--- config.mk ---
export PLATFORM = asap7
export DESIGN_NAME = pair_accumulate
export DESIGN_NICKNAME = d
export VERILOG_FILES = /design/src/rtl/pair_accumulate.sv
export SDC_FILE = /design/constraint.sdc
export NUM_CORES = 1
export LEC_CHECK = 0
export BUFFER_PORTS_ARGS = -buffer_cell BUFx2_ASAP7_75t_R
export CORE_MARGIN = 3
export CORE_UTILIZATION = 35
export CORNER = WC
export DETAILED_ROUTE_END_ITERATION = 12
export MAX_ROUTING_LAYER = M5
export PLACE_DENSITY = 0.59
export SYNTH_ARGS = -nofsm -noshare
export SYNTH_HDL_FRONTEND = slang
export SYNTH_SLANG_ARGS = --single-unit
--- constraint.sdc ---
# times in ps, capacitances in fF
create_clock -name _clock -period 750 [get_ports _clock]
set_clock_uncertainty 20 [all_clocks]
set_input_delay 150 -clock _clock [delete_from_list [all_inputs] [get_ports _clock]]
set_output_delay 150 -clock _clock [all_outputs]
set_load 2 [all_outputs]
--- src/rtl/pair_accumulate.sv ---
// Pair accumulator: sums both elements of each upstream pair into a running total
// and counts pairs, presenting (sum, count) downstream with a valid/ready handshake.
module pair_accumulate (
    input  logic               _clock,
    input  logic               _reset,
    input  logic               _start,
    output logic               _in_start,
    input  logic               _in_valid,
    output logic               _in_ready,
    input  logic               _in_done,
    input  logic signed [31:0] _in_0,
    input  logic signed [31:0] _in_1,
    input  logic               _ready,
    output logic               _valid,
    output logic               _done,
    output logic signed [31:0] _0,
    output logic signed [31:0] _1
);

    // state | meaning
    // IDLE  | after reset, waiting for _start; upstream ignored
    // ARM   | one cycle after _in_start pulse; stale upstream flags ignored
    // RUN   | accepting pairs until upstream reports done
    // DONE  | run finished; pending result drains, _done held
    typedef enum logic [1:0] {IDLE, ARM, RUN, DONE} state_t;

    state_t             state_q, state_d;
    logic signed [31:0] acc_q, acc_d;
    logic signed [31:0] cnt_q, cnt_d;
    logic               valid_q, valid_d;
    logic               done_q, done_d;
    logic               in_start_q, in_start_d;
    logic               handshake;

    assign _in_ready = (state_q == RUN) && (!valid_q || _ready);
    assign handshake = _in_valid && _in_ready;

    assign _in_start = in_start_q;
    assign _valid    = valid_q;
    assign _done     = done_q;
    // The output registers are the accumulator and count themselves.
    assign _0        = acc_q;
    assign _1        = cnt_q;

    always_ff @(posedge _clock or negedge _reset) begin
        if (!_reset) begin
            state_q    <= IDLE;
            acc_q      <= '0;
            cnt_q      <= '0;
            valid_q    <= 1'b0;
            done_q     <= 1'b0;
            in_start_q <= 1'b0;
        end else begin
            state_q    <= state_d;
            acc_q      <= acc_d;
            cnt_q      <= cnt_d;
            valid_q    <= valid_d;
            done_q     <= done_d;
            in_start_q <= in_start_d;
        end
    end

    always_comb begin
        state_d    = state_q;
        acc_d      = acc_q;
        cnt_d      = cnt_q;
        valid_d    = valid_q;
        done_d     = done_q;
        in_start_d = 1'b0;

        // _start overrides any handshake or _in_done in the same cycle.
        if (_start) begin
            state_d    = ARM;
            acc_d      = '0;
            cnt_d      = '0;
            valid_d    = 1'b0;
            done_d     = 1'b0;
            in_start_d = 1'b1;
        end else begin
            case (state_q)
                IDLE: begin
                end
                ARM: begin
                    state_d = RUN;
                end
                RUN: begin
                    if (handshake) begin
                        acc_d   = acc_q + _in_0 + _in_1;
                        cnt_d   = cnt_q + 32'sd1;
                        valid_d = 1'b1;
                    end else begin
                        if (_ready) begin
                            valid_d = 1'b0;
                        end
                        if (_in_done) begin
                            state_d = DONE;
                            done_d  = 1'b1;
                        end
                    end
                end
                DONE: begin
                    if (_ready) begin
                        valid_d = 1'b0;
                    end
                end
                default: begin
                    state_d = IDLE;
                end
            endcase
        end
    end

endmodule

==> flow_summary.html, run 1 <==
<table>
<tr><th>Metric</th><th>Value</th></tr>
<tr><th colspan="2">Clock network</th></tr>
<tr><td>Sinks on Clock Net</td><td>69</td></tr>
<tr><td>CTS hold repair buffers</td><td>0</td></tr>
<tr><td>Quantity of gates resized following cts</td><td>0</td></tr>
<tr><td>Number of H-tree branching levels</td><td>3</td></tr>
<tr><td>Source-to-sink clock delay at the later pin of the worst-skew pair</td><td>96 ps</td></tr>
<tr><td>Number of buffers on the longest clock path</td><td>2</td></tr>
<tr><td>Clock tree from TritonCTS</td><td>built</td></tr>
<tr><td>Root buffer cell</td><td>BUFx4</td></tr>
<tr><td>Clock transition at path regs</td><td>37 ps</td></tr>
<tr><td>TritonCTS buffer count</td><td>9</td></tr>
<tr><th colspan="2">STA</th></tr>
<tr><td>Setup repair after global routing missed its margin</td><td>false</td></tr>
<tr><td>Final period utilization</td><td>0.947</td></tr>
<tr><td>Slew Limit Fails</td><td>0</td></tr>
<tr><td>Final hold slack</td><td>62.1 ps</td></tr>
<tr><td>Final hold viol count</td><td>0</td></tr>
<tr><td>Upper clock frequency limit</td><td>1410 MHz</td></tr>
<tr><td>Worst slew pin tran</td><td>246 ps</td></tr>
<tr><td>Max_slew headroom</td><td>0.230</td></tr>
<tr><td>Total setup violations reported at the end of the flow</td><td>0</td></tr>
<tr><td>Final critical delay including setup and external delays</td><td>710 ps</td></tr>
<tr><td>Setup WS post-layout</td><td>39.7 ps</td></tr>
<tr><th colspan="2">Logic synthesis</th></tr>
<tr><td>Top cells by area, synth</td><td>DFFASRHQNx1 28%, FAx1 6.9%, XNOR2x2 6.5%</td></tr>
<tr><td>Synth warn</td><td>1</td></tr>
<tr><td>Synthesized flop and latch total</td><td>69</td></tr>
<tr><td>Cell count after synthesis</td><td>704</td></tr>
<tr><td>Area fraction of the dominant cell type after synthesis</td><td>0.277</td></tr>
<tr><td>Count of unique library cells instantiated by Yosys</td><td>41</td></tr>
<tr><td>Total standard cell area after synthesis</td><td>94.4 um^2</td></tr>
<tr><td>Largest area contributor in the synthesized netlist</td><td>DFFASRHQNx1</td></tr>
<tr><td>Synth Area per Inst</td><td>0.134 um^2</td></tr>
<tr><td>Fraction of the yosys area taken by sequential cells</td><td>0.277</td></tr>
<tr><th colspan="2">Final layout</th></tr>
<tr><td>Final std cell area, no fill</td><td>113 um^2</td></tr>
<tr><td>Layout Nets</td><td>1028</td></tr>
<tr><td>Layout area overhead</td><td>19.7%</td></tr>
<tr><td># diodes</td><td>0</td></tr>
<tr><td>Utilization after layout</td><td>0.434</td></tr>
<tr><td>Fraction of layout instances using a drive strength above 1</td><td>0.440</td></tr>
<tr><th colspan="2">Worst setup path</th></tr>
<tr><td>Capture point of the worst path</td><td>_0[23]$_DFFE_PN0P_</td></tr>
<tr><td>Reg2Reg Depth</td><td>10</td></tr>
<tr><td>Critical Path Source Type</td><td>flip-flop</td></tr>
<tr><td>Cell depth of the worst setup path</td><td>10</td></tr>
<tr><td>CP max stage delay</td><td>139 ps</td></tr>
<tr><td>Class of the most critical setup path</td><td>flip-flop to flip-flop</td></tr>
<tr><td>Worst setup path startpoint</td><td>_0[2]$_DFFE_PN0P_</td></tr>
<tr><td>CP required</td><td>798 ps</td></tr>
<tr><td>Top delay family on crit path</td><td>adder cells</td></tr>
<tr><td>WP data arrival</td><td>758 ps</td></tr>
<tr><td>Critical Path Fanout Max</td><td>5</td></tr>
<tr><td>Chain of cells forming the critical path</td><td>INVx1 -&gt; FAx1 -&gt; FAx1 -&gt; INVx1 -&gt; AO221x1 -&gt; AO21x1 -&gt; AO211x2 -&gt; NAND2x1 -&gt; AND5x1 -&gt; AO211x2</td></tr>
<tr><td>Reg-to-reg critical path startpoint</td><td>_0[2]$_DFFE_PN0P_</td></tr>
<tr><td>Crit Reg-Reg Endpoint</td><td>_0[23]$_DFFE_PN0P_</td></tr>
<tr><td>CP bufs+invs</td><td>2</td></tr>
<tr><td>Crit path capture type</td><td>flip-flop</td></tr>
<tr><td>Cell with the largest stage delay on the worst path</td><td>FAx1</td></tr>
<tr><td>Register-to-Register Setup Slack</td><td>40 ps</td></tr>
<tr><th colspan="2">Die</th></tr>
<tr><td>Die H</td><td>22.4 um</td></tr>
<tr><td>Horizontal extent of the die</td><td>22.4 um</td></tr>
<tr><td>I/O pin count</td><td>138</td></tr>
<tr><td>Overall die area</td><td>503 um^2</td></tr>
<tr><td>Cell row count</td><td>59</td></tr>
<tr><td>Core area</td><td>261 um^2</td></tr>
<tr><td>Starting utilization of the core area</td><td>0.362</td></tr>
<tr><th colspan="2">Route</th></tr>
<tr><td>Count of vias placed by the detailed router</td><td>7387</td></tr>
<tr><td>Vias per cell</td><td>7.04</td></tr>
<tr><td>1st-iter DRT viols</td><td>225</td></tr>
<tr><td>Post-detailed-route DRC marker count</td><td>0</td></tr>
<tr><td>Post-detailed-route count of antenna-violating nets</td><td>0</td></tr>
<tr><td>Number of search-and-repair iterations in the first detailed-routing pass</td><td>4</td></tr>
<tr><td>Wire per inst</td><td>2.53 um</td></tr>
<tr><td>Total detailed-routing wirelength</td><td>2.65 mm</td></tr>
<tr><th colspan="2">Power and ir drop</th></tr>
<tr><td>Power per cell area</td><td>2310 nW/um^2</td></tr>
<tr><td>Worst-case vdd ir drop</td><td>0.862 mV</td></tr>
<tr><td>Power Total</td><td>260 uW</td></tr>
<tr><td>Reported leakage power</td><td>1.23 uW</td></tr>
<tr><th colspan="2">Placement</th></tr>
<tr><td>Post-DP Area</td><td>111 um^2</td></tr>
<tr><td>PortBufs</td><td>137</td></tr>
<tr><td>Global placement routability congestion</td><td>0.614</td></tr>
<tr><td>Detailed placement HPWL</td><td>2.19 mm</td></tr>
<tr><td>Setup Slack @ Placement</td><td>-15.5 ps</td></tr>
<tr><th colspan="2">Hold path</th></tr>
<tr><td>Hold Startpoint</td><td>_start</td></tr>
<tr><td>Type of the worst min-delay path</td><td>input port to flip-flop</td></tr>
<tr><th colspan="2">Global routing</th></tr>
<tr><td>Overall Global Routing Usage</td><td>0.0808</td></tr>
<tr><td>Via count of the first global-routing pass</td><td>6641</td></tr>
<tr><td>Grt total ovfl</td><td>0</td></tr>
<tr><td>Wire length of the first global-routing pass</td><td>3.90 mm</td></tr>
<tr><td>Largest net degree at the start of global routing</td><td>47</td></tr>
<tr><th colspan="2">Status</th></tr>
<tr><td>Status</td><td>finished clean</td></tr>
<tr><th colspan="2">Flow run</th></tr>
<tr><td>Max capacitance violation total</td><td>0</td></tr>
</table>
## sequential cells by signal (all words and copies together), names as in the netlist
name	flops
_1	32
_in_start	1
_0	32
state_q	2
_valid	1
_done	1
## layout make-up
class / instances / area, um^2
clock buffer: 11 / 1.20
fill: 1420 / 148
multi-input combinational: 517 / 62.2
tie: 69 / 3.02
tap: 118 / 3.44
inverter: 89 / 3.91
timing repair buffer: 171 / 12.5
clock inverter: 5 / 0.525
sequential: 69 / 26.2
## Yosys cell counts, drive strengths merged
library cell	number
AND2	43
AND3	22
AND4	15
AND5	4
AO21	29
AO211	4
AO22	8
AO221	12
AO32	5
AOI21	11
AOI211	8
AOI22	4
AOI221	2
BUF	28
DFFASRHQN	69
FA	32
INV	89
MAJ	21
NAND2	49
NAND3	5
NOR2	20
NOR3	5
OA21	25
OA211	20
OA22	2
OA221	1
OA31	2
OAI21	24
OAI22	2
OR2	31
OR3	23
OR4	12
OR5	5
TIEHI	1
XNOR2	42
XOR2	29
## metrics by stage
step | std cells | TNS [ps]
floorplan | 772 | 0
global placement | 1032 | -18.6
detailed placement | 1032 | -52.2
CTS | 1048 | 0
global route | 1049 | 0
finish | 1049 | 0
## cell usage in the layout, fill, tap and decap left out, drive strengths merged, types with 15 or more instances in the layout
cell,Yosys,layout
BUF,28,182
OA21,25,25
AO21,29,29
XNOR2,42,42
OAI21,24,24
OR2,31,31
AND4,15,15
TIEHI,1,69
OA211,20,20
NAND2,49,49
OR3,23,23
MAJ,21,21
XOR2,29,29
NOR2,20,20
AND3,22,22
AND2,43,43
FA,32,32
INV,89,94
DFFASRHQN,69,69
## report_power, final
part | leakage [uW] | switching, uW | internal (uW)
clock network | 0.0292 | 35.9 | 25.8
logic | 1.07 | 79.4 | 65.1
registers | 0.128 | 1.09 | 51.9
total | 1.23 | 116 | 143
## worst min path at each step
stage | endpoint | depth (start not counted)
after CTS | _in_start$_DFF_PN0_ | 1
after detailed placement | _0[16]$_DFFE_PN0P_ | 2
after global placement | _0[16]$_DFFE_PN0P_ | 2
final | _in_start$_DFF_PN0_ | 1
after floorplan | _0[16]$_DFFE_PN0P_ | 2
after global routing | _in_start$_DFF_PN0_ | 1
## worst reg2reg max path: cells and delay by family (launching register included)
| family | cells | stage delay [ps] |
|---|---|---|
| adder cells (fa/ha/maj) | 2 | 214 |
| AO/OA/AOI/OAI | 4 | 198 |
| flip-flops | 1 | 100 |
| AND/OR/NAND/NOR | 2 | 86 |
| buffers and inverters | 2 | 66 |
## layer usage
layer	up-vias	routed length [um]	track usage
M1	2710	-	-
M2	4226	1110	0.145
M3	369	1160	0.112
M4	82	282	0.0293
M5	0	98	0.0173
M6	0	0	-
M7	-	0	-
## timing repair
item	in CTS	in global routing
hold endpoints to repair	0	0
setup endpoints to repair	0	1
setup buffers	0	1
## cells by family after synthesis
family          after synthesis  share of synthesized area
buf+inv                     117                     0.0629
xor+xnor                     71                      0.121
compound gates              159                      0.206
fa+ha+maj                    53                     0.0984
other cells                   1                   0.000464
flops                        69                      0.277
simple gates                234                      0.233
Note: power is estimated with default switching activity, not from simulation.
==> run 2, diff against run 1 <==
- PLACE_DENSITY: 0.59 -> not set
==> flow_summary.html, run 2 (synthesized netlist as in run 1, its figures left out) <==
<table>
<tr><th>Metric</th><th>Value</th></tr>
<tr><th colspan="2">Clock network</th></tr>
<tr><td>Source-to-sink clock delay at the later pin of the worst-skew pair</td><td>97 ps (about the same)</td></tr>
<tr><td>Number of H-tree branching levels</td><td>3 (unchanged)</td></tr>
<tr><td>Clock transition at path regs</td><td>41 ps (+4 ps)</td></tr>
<tr><td>Clock tree from TritonCTS</td><td>built</td></tr>
<tr><td>Number of buffers on the longest clock path</td><td>2 (unchanged)</td></tr>
<tr><td>Root buffer cell</td><td>BUFx4</td></tr>
<tr><td>Sinks on Clock Net</td><td>69 (unchanged)</td></tr>
<tr><td>Quantity of gates resized following cts</td><td>0 (unchanged)</td></tr>
<tr><td>TritonCTS buffer count</td><td>9 (unchanged)</td></tr>
<tr><td>Setup bufs post-CTS</td><td>0 (unchanged)</td></tr>
<tr><td>CTS hold repair buffers</td><td>0 (unchanged)</td></tr>
<tr><th colspan="2">Die</th></tr>
<tr><td>Core area</td><td>261 um^2 (unchanged)</td></tr>
<tr><td>Cell row count</td><td>59 (unchanged)</td></tr>
<tr><td>Overall die area</td><td>503 um^2 (unchanged)</td></tr>
<tr><td>Starting utilization of the core area</td><td>0.362 (unchanged)</td></tr>
<tr><td>Die H</td><td>22.4 um (unchanged)</td></tr>
<tr><td>I/O pin count</td><td>138 (unchanged)</td></tr>
<tr><td>Horizontal extent of the die</td><td>22.4 um (unchanged)</td></tr>
<tr><th colspan="2">Global routing</th></tr>
<tr><td>Largest net degree at the start of global routing</td><td>40 (-15%)</td></tr>
<tr><td>Grt total ovfl</td><td>0 (unchanged)</td></tr>
<tr><td>Via count of the first global-routing pass</td><td>6669 (+0.42%)</td></tr>
<tr><td>Wire length of the first global-routing pass</td><td>3.92 mm (+0.49%)</td></tr>
<tr><td>Overall Global Routing Usage</td><td>0.0806 (-0.000149)</td></tr>
<tr><th colspan="2">Final layout</th></tr>
<tr><td>Leading cell types in the layout, fill and taps excluded</td><td>169 x BUFx2, 88 x INVx1, 69 x DFFASRHQNx1, 69 x TIEHIx1, 49 x NAND2x1</td></tr>
<tr><td>Most common cell after layout, fill and taps aside</td><td>BUFx2</td></tr>
<tr><td>Layout area overhead</td><td>20.4%</td></tr>
<tr><td># diodes</td><td>0 (unchanged)</td></tr>
<tr><td>Fraction of layout instances using a drive strength above 1</td><td>0.442 (+0.00120)</td></tr>
<tr><td>Layout Nets</td><td>1030 (+0.19%)</td></tr>
<tr><td>Utilization after layout</td><td>0.436 (+0.00224)</td></tr>
<tr><td>Non-filler cells, final</td><td>1051 (+0.19%)</td></tr>
<tr><td>Layout filler cell count</td><td>1383 (-2.6%)</td></tr>
<tr><th colspan="2">STA</th></tr>
<tr><td>Final-layout setup total negative slack</td><td>0 ps (unchanged)</td></tr>
<tr><td>Setup repair after global routing missed its margin</td><td>false</td></tr>
<tr><td>Final period utilization</td><td>0.953 (+0.00569)</td></tr>
<tr><td>Final hold viol count</td><td>0 (unchanged)</td></tr>
<tr><td>Max_slew headroom</td><td>0.277 (+0.0468)</td></tr>
<tr><td>Total setup violations reported at the end of the flow</td><td>0 (unchanged)</td></tr>
<tr><td>Upper clock frequency limit</td><td>1400 MHz (-0.60%)</td></tr>
<tr><td>Worst slew pin tran</td><td>231 ps (-15.0 ps)</td></tr>
<tr><td>Final critical delay including setup and external delays</td><td>715 ps (+4.27 ps)</td></tr>
<tr><td>Slew Limit Fails</td><td>0 (unchanged)</td></tr>
<tr><th colspan="2">Placement</th></tr>
<tr><td>Detailed placement HPWL</td><td>2.18 mm (-0.25%)</td></tr>
<tr><td>Global placement routability congestion</td><td>0.623 (+1.4%)</td></tr>
<tr><td>Dpl cells</td><td>1035 (+0.29%)</td></tr>
<tr><td>PortBufs</td><td>137 (unchanged)</td></tr>
<tr><th colspan="2">Hold path</th></tr>
<tr><td>Type of the worst min-delay path</td><td>input port to async pin</td></tr>
<tr><th colspan="2">Route</th></tr>
<tr><td>1st-iter DRT viols</td><td>137 (-39%)</td></tr>
<tr><td>Total detailed-routing wirelength</td><td>2.65 mm (-0.19%)</td></tr>
<tr><td>Post-detailed-route DRC marker count</td><td>0 (unchanged)</td></tr>
<tr><td>Count of vias placed by the detailed router</td><td>7384 (-0.041%)</td></tr>
<tr><td>Wire per inst</td><td>2.52 um (-0.38%)</td></tr>
<tr><td>Post-detailed-route count of antenna-violating nets</td><td>0 (unchanged)</td></tr>
<tr><td>Number of search-and-repair iterations in the first detailed-routing pass</td><td>4 (unchanged)</td></tr>
<tr><td>Vias per cell</td><td>7.03 (-0.23%)</td></tr>
<tr><th colspan="2">Worst setup path</th></tr>
<tr><td>CP required</td><td>798 ps (about the same)</td></tr>
<tr><td>Critical Path Source Type</td><td>flip-flop</td></tr>
<tr><td>Critical Path Fanout Max</td><td>5 (unchanged)</td></tr>
<tr><td>WP data arrival</td><td>763 ps (+5 ps)</td></tr>
<tr><td>Class of the most critical setup path</td><td>flip-flop to flip-flop</td></tr>
<tr><td>CP max stage delay</td><td>120 ps (-19 ps)</td></tr>
<tr><td>Crit path capture type</td><td>flip-flop</td></tr>
<tr><td>Cell with the largest stage delay on the worst path</td><td>FAx1</td></tr>
<tr><td>Chain of cells forming the critical path</td><td>INVx1 -&gt; FAx1 -&gt; FAx1 -&gt; INVx1 -&gt; AO221x1 -&gt; AO21x1 -&gt; AO211x2 -&gt; NAND2x1 -&gt; BUFx3 -&gt; BUFx2 -&gt; NAND3x1 -&gt; AO211x2</td></tr>
<tr><th colspan="2">Power and ir drop</th></tr>
<tr><td>Power per cell area</td><td>2310 nW/um^2 (about the same)</td></tr>
<tr><td>Reported leakage power</td><td>1.23 uW (+0.27%)</td></tr>
<tr><td>Worst-case vdd ir drop</td><td>0.880 mV (+2.1%)</td></tr>
<tr><th colspan="2">Status</th></tr>
<tr><td>Status</td><td>finished clean</td></tr>
<tr><th colspan="2">Flow run</th></tr>
<tr><td>Max capacitance violation total</td><td>0 (unchanged)</td></tr>
</table>
-- run 2: changes by cell type in the layout (fill, tap and decap cells not counted), sizes merged --
cell     change
CKINVDC      +2
INV          -1
BUF          +1
-- run 2: worst max-delay path: cells and delay by family (launching register included) --
family                   cells  cell delay, ps
buffers and inverters        4             130
AND/OR/NAND/NOR              2              39
AO/OA/AOI/OAI                4             204
adder cells (fa/ha/maj)      2             185
flip-flops                   1             106
-- run 2: power by group --
group	leakage, uW	total (uW)	internal, uW	switching [uW]
Sequential	0.128	53.1	51.9	1.09
Clock	0.0294	62.9	24.9	37.9
Combinational	1.08	146	65.4	79.6
Total	1.23	262	142	119
-- run 2: per-stage QoR --
step | area (um^2) | hold slack (ps) | setup WS (ps) | power [uW]
after floorplan | 97.3 | 80.1 | 8.97 | 170
after global placement | 111 | 84.4 | -7.67 | 201
after detailed placement | 111 | 85.0 | -16.5 | 201
after CTS | 114 | 57.0 | 38.3 | 264
after global routing | 114 | 50.3 | 6.79 | 274
final | 114 | 49.1 | 35.4 | 262
-- run 2: layout make-up --
cell class | count | area (um^2) | area share
multi-input combinational | 517 | 62.2 | 0.548
sequential | 69 | 26.2 | 0.230
timing repair buffer | 173 | 12.7 | 0.112
inverter | 89 | 3.91 | 0.0344
tap | 118 | 3.44 | 0.0303
tie | 69 | 3.02 | 0.0266
clock buffer | 10 | 1.09 | 0.00963
clock inverter | 6 | 1.06 | 0.00937
-- run 2: path summary, 6_finish.rpt --
| kind | start | to | slack [ps] | depth (start not counted) |
|---|---|---|---|---|
| max in group asynchronous | _reset | _in_start$_DFF_PN0_ | 486 | 2 |
| hold reg to reg | _0[16]$_DFFE_PN0P_ | _0[16]$_DFFE_PN0P_ | 84 | 2 |
| setup / recovery | _0[2]$_DFFE_PN0P_ | _0[23]$_DFFE_PN0P_ | 35 | 12 |
| min in group _clock | _start | _in_start$_DFF_PN0_ | 61 | 1 |
| hold / removal | _reset | _0[30]$_DFFE_PN0P_ | 49 | 1 |
| setup reg to reg | _0[2]$_DFFE_PN0P_ | _0[23]$_DFFE_PN0P_ | 35 | 12 |
-- run 2: layer usage --
metal  up-vias  global-route usage  part of all wire  wire (um)
M1        2711                   -                 -          -
M2        4171               0.144              0.40       1070
M3         419               0.113              0.44       1170
M4          83              0.0331              0.13        331
M5           0              0.0128             0.028         74
M6           0                   -                 0          0
M7           -                   -                 0          0
